**config.mk**
```make
export PLATFORM = ihp-sg13g2
export DESIGN_NAME = segment_swap_ctl
export DESIGN_NICKNAME = d
export VERILOG_FILES = /design/src/rtl/segment_swap_ctl_pkg.sv /design/src/rtl/segment_swap_ctl.sv
export SDC_FILE = /design/constraint.sdc
export NUM_CORES = 1
export LEC_CHECK = 0
export ABC_AREA = 1
export BUFFER_PORTS_ARGS = -buffer_cell sg13g2_buf_2
export CAP_MARGIN = 20
export CORE_MARGIN = 22
export CORE_UTILIZATION = 55
export CTS_CLUSTER_DIAMETER = 50
export DETAILED_ROUTE_END_ITERATION = 12
export PLACE_DENSITY = 0.84
export SYNTH_ARGS = -nofsm -noshare
export SYNTH_HDL_FRONTEND = slang
export SYNTH_SLANG_ARGS = --single-unit
```
**constraint.sdc**
```tcl
create_clock -name CLK -period 2.9 [get_ports CLK]
set_input_delay 0.58 -clock CLK [delete_from_list [all_inputs] [get_ports CLK]]
set_output_delay 0.58 -clock CLK [all_outputs]
set_load 0.02 [all_outputs]
```
**src/rtl/segment_swap_ctl_pkg.sv**
```systemverilog
// Shared types and constants for the segment swap controller.
package segment_swap_ctl_pkg;

   typedef enum logic [1:0] {RUN_INF, WAIT, RUN_FIN, STOPPED} swap_state_t;

   localparam int unsigned IdxWidthDefault = 15;
   localparam int unsigned RepWidthDefault = 16;

   // Repeat count that selects infinite playback
   localparam logic [RepWidthDefault-1:0] RepInfinite = '1;

   localparam logic Seg0 = 1'b0;
   localparam logic Seg1 = 1'b1;

endpackage

```
**src/rtl/segment_swap_ctl.sv**
```systemverilog
// Read-segment swap sequencer for one double-buffered playback datapath.
// Optional SWAP_PULSE output enabled by SEGMENT_SWAP_CTL_SWAP_PULSE_EN.
//
// state   | meaning
// RUN_INF | active segment loops forever, boundaries ignored
// WAIT    | finite request pending, swap at next active-segment boundary
// RUN_FIN | finite segment playing, loops counted at each boundary
// STOPPED | finite repeats exhausted, playback frozen
module segment_swap_ctl
   import segment_swap_ctl_pkg::*;
#(
   parameter int unsigned IdxWidth = IdxWidthDefault,
   parameter int unsigned RepWidth = RepWidthDefault
) (
   input  logic                CLK,
   input  logic                RST_N,
   input  logic                UPDATE,
   input  logic                REQ_SEGMENT,
   input  logic [RepWidth-1:0] REP,
   input  logic [IdxWidth-1:0] CYCLE_0,
   input  logic [IdxWidth-1:0] CYCLE_1,
   input  logic [IdxWidth-1:0] IDX,
   input  logic                IDX_VALID,
   output logic                SEGMENT,
   output logic                STOP,
   output logic                BUSY,
   output logic [RepWidth-1:0] LOOP_CNT
`ifdef SEGMENT_SWAP_CTL_SWAP_PULSE_EN
   ,
   output logic                SWAP_PULSE
`endif
);

   localparam logic [RepWidth-1:0] RepInf = {RepWidth{1'b1}};

   swap_state_t         state_q, state_d;
   logic                seg_q, seg_d;
   logic                stop_q, stop_d;
   logic                busy_q, busy_d;
   logic [RepWidth-1:0] loop_cnt_q, loop_cnt_d;
   logic [RepWidth-1:0] rep_q, rep_d;
   logic                pend_seg_q, pend_seg_d;
   logic [RepWidth-1:0] pend_rep_q, pend_rep_d;
`ifdef SEGMENT_SWAP_CTL_SWAP_PULSE_EN
   logic                swap_pulse_q, swap_pulse_d;
`endif

   logic [IdxWidth-1:0] cycle_act;
   logic                boundary;

   // CYCLE inputs are live: the compare always uses the current value
   assign cycle_act = (seg_q == Seg1) ? CYCLE_1 : CYCLE_0;
   assign boundary  = IDX_VALID && (IDX == cycle_act);

   always_comb begin
      state_d    = state_q;
      seg_d      = seg_q;
      stop_d     = stop_q;
      busy_d     = busy_q;
      loop_cnt_d = loop_cnt_q;
      rep_d      = rep_q;
      pend_seg_d = pend_seg_q;
      pend_rep_d = pend_rep_q;
`ifdef SEGMENT_SWAP_CTL_SWAP_PULSE_EN
      swap_pulse_d = 1'b0;
`endif

      // An update in the same cycle as a boundary discards the boundary
      if (UPDATE) begin
         if (REP == RepInf) begin
            seg_d      = REQ_SEGMENT;
            stop_d     = 1'b0;
            busy_d     = 1'b0;
            loop_cnt_d = '0;
            state_d    = RUN_INF;
`ifdef SEGMENT_SWAP_CTL_SWAP_PULSE_EN
            swap_pulse_d = 1'b1;
`endif
         end else if (state_q == STOPPED) begin
            seg_d      = REQ_SEGMENT;
            rep_d      = REP;
            loop_cnt_d = '0;
            stop_d     = 1'b0;
            state_d    = RUN_FIN;
`ifdef SEGMENT_SWAP_CTL_SWAP_PULSE_EN
            swap_pulse_d = 1'b1;
`endif
         end else begin
            pend_seg_d = REQ_SEGMENT;
            pend_rep_d = REP;
            busy_d     = 1'b1;
            state_d    = WAIT;
         end
      end else if (boundary) begin
         case (state_q)
            WAIT: begin
               seg_d      = pend_seg_q;
               rep_d      = pend_rep_q;
               loop_cnt_d = '0;
               busy_d     = 1'b0;
               state_d    = RUN_FIN;
`ifdef SEGMENT_SWAP_CTL_SWAP_PULSE_EN
               swap_pulse_d = 1'b1;
`endif
            end
            RUN_FIN: begin
               if (loop_cnt_q == rep_q) begin
                  stop_d  = 1'b1;
                  state_d = STOPPED;
               end else begin
                  loop_cnt_d = loop_cnt_q + RepWidth'(1);
               end
            end
            default: ;
         endcase
      end
   end

   always_ff @(posedge CLK or negedge RST_N) begin
      if (!RST_N) begin
         state_q    <= RUN_INF;
         seg_q      <= Seg0;
         stop_q     <= 1'b0;
         busy_q     <= 1'b0;
         loop_cnt_q <= '0;
         rep_q      <= '0;
         pend_seg_q <= 1'b0;
         pend_rep_q <= '0;
`ifdef SEGMENT_SWAP_CTL_SWAP_PULSE_EN
         swap_pulse_q <= 1'b0;
`endif
      end else begin
         state_q    <= state_d;
         seg_q      <= seg_d;
         stop_q     <= stop_d;
         busy_q     <= busy_d;
         loop_cnt_q <= loop_cnt_d;
         rep_q      <= rep_d;
         pend_seg_q <= pend_seg_d;
         pend_rep_q <= pend_rep_d;
`ifdef SEGMENT_SWAP_CTL_SWAP_PULSE_EN
         swap_pulse_q <= swap_pulse_d;
`endif
      end
   end

   assign SEGMENT  = seg_q;
   assign STOP     = stop_q;
   assign BUSY     = busy_q;
   assign LOOP_CNT = loop_cnt_q;
`ifdef SEGMENT_SWAP_CTL_SWAP_PULSE_EN
   assign SWAP_PULSE = swap_pulse_q;
`endif

endmodule

```
==> impl_metrics.py, run 1 <==
metrics = {
    "global_routing": {
        "first_global_vias": 3311,
        "overflow": 0,
        "grt_max_degree": 9,
        "antenna_found_initial": 0,
        "grt_pass1_wl_mm": 19.5,
        "track_usage": 0.0713,
    },
    "critical_path": {
        "cp.required_ps": 3010,
        "reg2reg_depth": 16,
        "end_kind": "flip-flop",
        "crit_chain": "buf_1 > buf_1 > nand2_2 > nand3_1 > o21ai_1 > nor2_1 > nand2_1 > nor2_2 > nand2_2 > nand2_2 > nand2_2 > nor2_2 > buf_1 > buf_1 > nand2_2 > nand2_2",
        "critPathMaxStageDelay_ps": 290,
        "setup.worst_path.start_class": "flip-flop",
        "reg2reg_from": "SEGMENT$_DFFE_PN0P_",
        "ff2ff_setup_slack_ps": 810,
        "reg2reg_to": "rep_q[8]$_DFFE_PN0P_",
        "arrival_ps": 2200,
        "crit_path_top_delay_cell": "dfrbpq_1",
        "cp_common_cell": "nand2_2",
        "cp_top_family": "buffers and inverters",
        "worst-setup-path-type": "reg -> reg",
        "cp_max_fo": 8,
        "crit_buf_inv": 4,
    },
    "detailed_routing": {
        "drt.antenna.violating_nets": 0,
        "wirelength_mm": 12.2,
        "drt_iter0_drc": 128,
        "route.vias.total": 3247,
        "wl_metal3_mm": 5.29,
        "vias_per_cell": 5.37,
        "drtPass1Iterations": 4,
        "drc_errors": 0,
        "metal2_length_mm": 6.75,
        "wl_metal4_um": 147,
        "wl_per_cell_um": 20.1,
    },
    "clocking": {
        "ctsResizeCount": 0,
        "cts_buffers": 9,
        "cts.path.max_buffers": 2,
        "cts_setup_buffers": 0,
        "cts_tree": "built",
        "cts_hold_buf": 0,
        "cts_sinks": 54,
        "clk_latency_ps": 230,
        "clock-root-buffer": "buf_4",
        "h-tree-depth": 3,
        "path_clk_slew_ps": 50,
    },
    "floorplan": {
        "die_h_um": 153,
        "start_util": 0.570,
        "fp-row-count": 28,
        "tap_cells": 0,
        "die_area_um2": 23500,
        "chipWidth_um": 153,
        "coreArea_um2": 11500,
        "ioPinCount": 85,
    },
    "placement": {
        "pre_cts_ws_ps": 780,
        "portBuffers": 84,
        "dpl.hpwl_mm": 10.4,
        "routabilityCongestion": 0.550,
    },
    "pwr": {
        "power_frac_seq": 0.621,
        "p_leak_uw": 0.291,
        "internal-power_uw": 1520,
        "power.switching_uw": 508,
        "ir_drop_mv": 3.36,
        "combPwrFrac": 0.247,
        "powerDensity_nw_per_um2": 276,
        "p_sw_frac": 0.251,
        "power_frac_clock": 0.131,
    },
    "sta": {
        "setup_viol": 0,
        "timing.fmax_ghz": 0.478,
        "fanout_violations": 0,
        "fin_crit_ps": 2090,
        "hold_viol_final": 0,
        "skew_ps": 9.73,
        "finalCritPeriodShare": 0.722,
        "maxSlewViolCount": 0,
        "tns_ps": 0,
        "relSlewSlack": 0.897,
        "rsz0062_at_grt": "no",
        "fin_ws_ps": 808,
        "worst_pin_slew_ps": 259,
    },
    "finish": {
        "antennaDiodeCount": 0,
        "fillCellCount": 661,
        "final_nets": 671,
        "area_growth_syn_to_layout_pct": 11.9,
        "drive_gt1_frac": 0.260,
        "postLayoutCoreUtil": 0.637,
    },
    "synth": {
        "synth_common_cells": "nand2_1 (138), dfrbpq_1 (54), inv_1 (54)",
        "syn-cell-area_um2": 6570,
        "ys_seq_elements": 54,
        "synthCells": 498,
        "syn_nets": 564,
        "synthFlopType": "dfrbpq_1",
        "synth.largest_area_cell": "dfrbpq_1",
        "netlist-cell-type-count": 29,
        "yosysMostFrequentCell": "nand2_1",
        "yosysWarnings": 1,
        "ys_top_cells_by_area": "dfrbpq_1 (40%), nand2_1 (15%), nand2_2 (8.6%)",
        "synth_top_area_share": 0.403,
        "synth_seq_area_share": 0.403,
        "syn_area_per_cell_um2": 13.2,
    },
    "run": {
        "drv_cap": 0,
    },
    "min_path": {
        "hold_start": "pend_rep_q[10]$_DFFE_PN0P_",
        "holdPathEnd": "pend_rep_q[10]$_DFFE_PN0P_",
        "holdPathStages": 2,
        "hold_path.class": "reg -> reg",
    },
    "run_status": {
        "status": "complete, no violations",
    },
}
[cells in the final DEF, fill, tap and decap left out, drive strengths merged]
cell type,n
a21o,1
nor3,17
o21ai,30
xnor2,10
nand2,190
a22oi,4
nor2,55
nor2b,3
a21oi,24
nor4,1
xor2,7
nand4,5
buf,125
inv,58
dfrbpq,54
and4,2
nand2b,7
nand3,12
[cell type report]
class / instances / area [um2] / area share
Clock inverter: 2 / 10.9 / 0.00148
Multi-Input combinational cell: 368 / 3250 / 0.442
Timing Repair Buffer: 116 / 994 / 0.135
Sequential cell: 54 / 2650 / 0.360
Inverter: 56 / 319 / 0.0434
Clock buffer: 9 / 131 / 0.0178
[how the worst max path moves through the flow]
stage | start | cells past startpoint | end
2_1_floorplan | CYCLE_0[10] | 13 | rep_q[10]$_DFFE_PN0P_
3_5_place_dp | REP[2] | 12 | LOOP_CNT[11]$_DFFE_PN0P_
5_1_grt | SEGMENT$_DFFE_PN0P_ | 16 | rep_q[9]$_DFFE_PN0P_
4_1_cts | SEGMENT$_DFFE_PN0P_ | 16 | rep_q[8]$_DFFE_PN0P_
6_report | SEGMENT$_DFFE_PN0P_ | 16 | rep_q[8]$_DFFE_PN0P_
3_3_place_gp | SEGMENT$_DFFE_PN0P_ | 16 | rep_q[7]$_DFFE_PN0P_
[metrics by stage]
step	total power, uW	area (um2)	cells	hold slack (ps)
CTS	2030	7350	605	299
detailed placement	1770	7210	594	285
global placement	1740	7210	594	281
global route	2130	7350	605	323
floorplan	1700	6570	498	271
finish	2030	7350	605	298
[power by group through the flow]
stage                     sequential [uW]  clock [uW]  combinational [uW]
after CTS                            1260         273                 504
final                                1260         266                 501
after detailed placement             1270           0                 502
after floorplan                      1260           0                 442
after global routing                 1270         296                 567
after global placement               1270           0                 479
[sequential cells by signal, indices dropped and copies added (netlist names)]
name and cells:
SEGMENT 1, rep_q 16, BUSY 1, LOOP_CNT 16, pend_rep_q 16, state_q 2
STOP 1, pend_seg_q 1
[kinds of logic after synthesis]
logic type,share of synthesized area
flops,0.403
compound gates,0.0831
simple gates,0.374
xor+xnor,0.0376
buf+inv,0.103
[metal layers]
| metal | share of wire | vias to the layer above | global-route usage |
|---|---|---|---|
| Metal5 | 0 | - | 0 |
| Metal3 | 0.43 | 35 | 0.113 |
| Metal4 | 0.012 | 0 | 0 |
| Metal2 | 0.55 | 1405 | 0.180 |
| Metal1 | - | 1807 | - |
[tightest hold or removal path, delay by kind of cell, from the launching register on]
kind            cells  cell delay [ps]
compound gates      1               50
flops               1              170
buf+inv             1               40
Note: power is estimated with default switching activity, not from simulation.
==> inputs of run 2 (changes only) <==
- clock period: 2.9 -> 2 ns (I/O delays scaled with it)
==> run 2 against run 1 <==
  * Sequential cell count unchanged
  * Highest routed layer unchanged
  * Final cell count up 1.3%
  * Sequential share of layout area down 0.33 points
  * Core utilization up 0.60 points
  * Largest cell class unchanged
  * Register-to-register slack worse by 540 ps
  * Combinational power up 49%
  * Global-route usage up 0.12 points
==> impl_metrics.py, run 2 (same netlist as run 1, synthesis figures left out) <==
metrics = {
    "run_status": {
        "status": "complete, no violations",
    },
    "pwr": {
        "powerDensity_nw_per_um2": 398,
        "ir_drop_mv": 6.79,
        "p_leak_uw": 0.289,
    },
    "sta": {
        "fanout_violations": 0,
        "setup_viol": 0,
        "rsz0062_at_grt": "no",
        "hold_viol_final": 0,
        "worst_pin_slew_ps": 289,
        "skew_ps": 9.47,
        "tns_ps": 0,
        "finalCritPeriodShare": 0.868,
        "relSlewSlack": 0.885,
        "fin_crit_ps": 1740,
        "maxSlewViolCount": 0,
        "timing.fmax_ghz": 0.576,
    },
    "floorplan": {
        "ioPinCount": 85,
        "chipWidth_um": 153,
        "start_util": 0.570,
        "die_h_um": 153,
        "coreArea_um2": 11500,
        "die_area_um2": 23500,
        "tap_cells": 0,
        "fp-row-count": 28,
    },
    "clocking": {
        "clock-root-buffer": "buf_4",
        "cts.path.max_buffers": 2,
        "cts_setup_buffers": 0,
        "cts_buffers": 9,
        "clk_latency_ps": 240,
        "cts_hold_buf": 0,
        "cts_sinks": 54,
        "path_clk_slew_ps": 50,
        "h-tree-depth": 3,
        "ctsResizeCount": 0,
        "cts_tree": "built",
    },
    "detailed_routing": {
        "drt_iter0_drc": 185,
        "vias_per_cell": 5.36,
        "drc_errors": 0,
        "route.vias.total": 3286,
        "wl_per_cell_um": 20.2,
        "drt.antenna.violating_nets": 0,
        "drtPass1Iterations": 4,
        "wirelength_mm": 12.4,
    },
    "finish": {
        "drive_gt1_frac": 0.261,
        "postLayoutCoreUtil": 0.643,
        "final_cell_mix": "nand2_1 (138), buf_2 (86), inv_1 (56), dfrbpq_1 (54), nand2_2 (52)",
        "mostFrequentLayoutCell": "nand2_1",
        "final_nets": 679,
        "antennaDiodeCount": 0,
        "area_growth_syn_to_layout_pct": 12.9,
    },
    "min_path": {
        "hold_start": "pend_rep_q[6]$_DFFE_PN0P_",
        "holdPathEnd": "pend_rep_q[6]$_DFFE_PN0P_",
        "holdPathStages": 2,
        "hold_path.class": "reg -> reg",
    },
    "placement": {
        "dpl.hpwl_mm": 10.5,
        "routabilityCongestion": 0.550,
        "portBuffers": 84,
    },
    "critical_path": {
        "reg2reg_depth": 13,
        "worst-setup-path-type": "reg -> reg",
        "end_kind": "flip-flop",
        "reg2reg_to": "LOOP_CNT[6]$_DFFE_PN0P_",
        "cp_max_fo": 8,
        "cp-startpoint": "SEGMENT$_DFFE_PN0P_",
        "setup.worst_path.start_class": "flip-flop",
        "cp.required_ps": 2120,
        "ff2ff_setup_slack_ps": 260,
        "arrival_ps": 1850,
        "reg2reg_from": "SEGMENT$_DFFE_PN0P_",
    },
    "run": {
        "drv_cap": 0,
    },
    "global_routing": {
        "antenna_found_initial": 0,
        "grt_pass1_wl_mm": 19.7,
        "overflow": 0,
        "track_usage": 0.0725,
        "grt_max_degree": 9,
        "first_global_vias": 3257,
    },
}
## run 2: changes by cell type in the layout (fill, tap and decap cells not counted)
cell,before,now
buf_2,84,86
buf_1,32,37
buf_4,9,10
## run 2: how the worst max path moves through the flow
stage	endpoint	slack, ps	cells past startpoint
floorplan	rep_q[10]$_DFFE_PN0P_	600	14
global placement	LOOP_CNT[5]$_DFFE_PN0P_	230	11
detailed placement	LOOP_CNT[10]$_DFFE_PN0P_	180	11
CTS	rep_q[9]$_DFFE_PN0P_	200	12
global route	LOOP_CNT[12]$_DFFE_PN0P_	50	13
finish	LOOP_CNT[6]$_DFFE_PN0P_	260	13
## run 2: cell type report
type / instances / area (um2)
fillers: 647 / 4110
multi-input cells: 368 / 3250
flip-flops and latches: 54 / 2650
repair buffers: 124 / 1060
inverters: 56 / 319
clock buffers: 9 / 131
clock inverters: 2 / 10.9
## run 2: routing by layer
metal / vias up / track usage / routed length, um
Metal5: - / 0 / 0
Metal4: 0 / 0 / 358
Metal3: 68 / 0.117 / 5450
Metal2: 1397 / 0.180 / 6560
Metal1: 1821 / - / -
## run 2: report_power, final
group	internal, uW	switching [uW]	total (uW)
Sequential	1730	90.6	1820
Combinational	307	436	744
Clock	169	220	390
Total	2210	748	2950
## run 2: per-stage QoR
step / hold WS [ps] / total power (uW) / instances / cell area [um2] / worst slack [ps]
floorplan: 271 / 2460 / 498 / 6570 / 601
global placement: 281 / 2540 / 600 / 7260 / 227
detailed placement: 285 / 2580 / 600 / 7260 / 179
CTS: 298 / 2970 / 611 / 7400 / 197
global route: 311 / 3110 / 613 / 7420 / 51.3
finish: 297 / 2950 / 613 / 7420 / 264
## run 2: worst max-delay path, cell delays in order (launching register included)
cell      delay, ps
dfrbpq_1        270
buf_1           220
o21ai_1         130
xor2_1          120
nor2_1           80
nand2_1          80
nor2_2           60
nand2_2          50
nand2_2          80
nand2_2          90
nor2b_2         130
buf_1           180
nand2_1          80
nand2_1          40
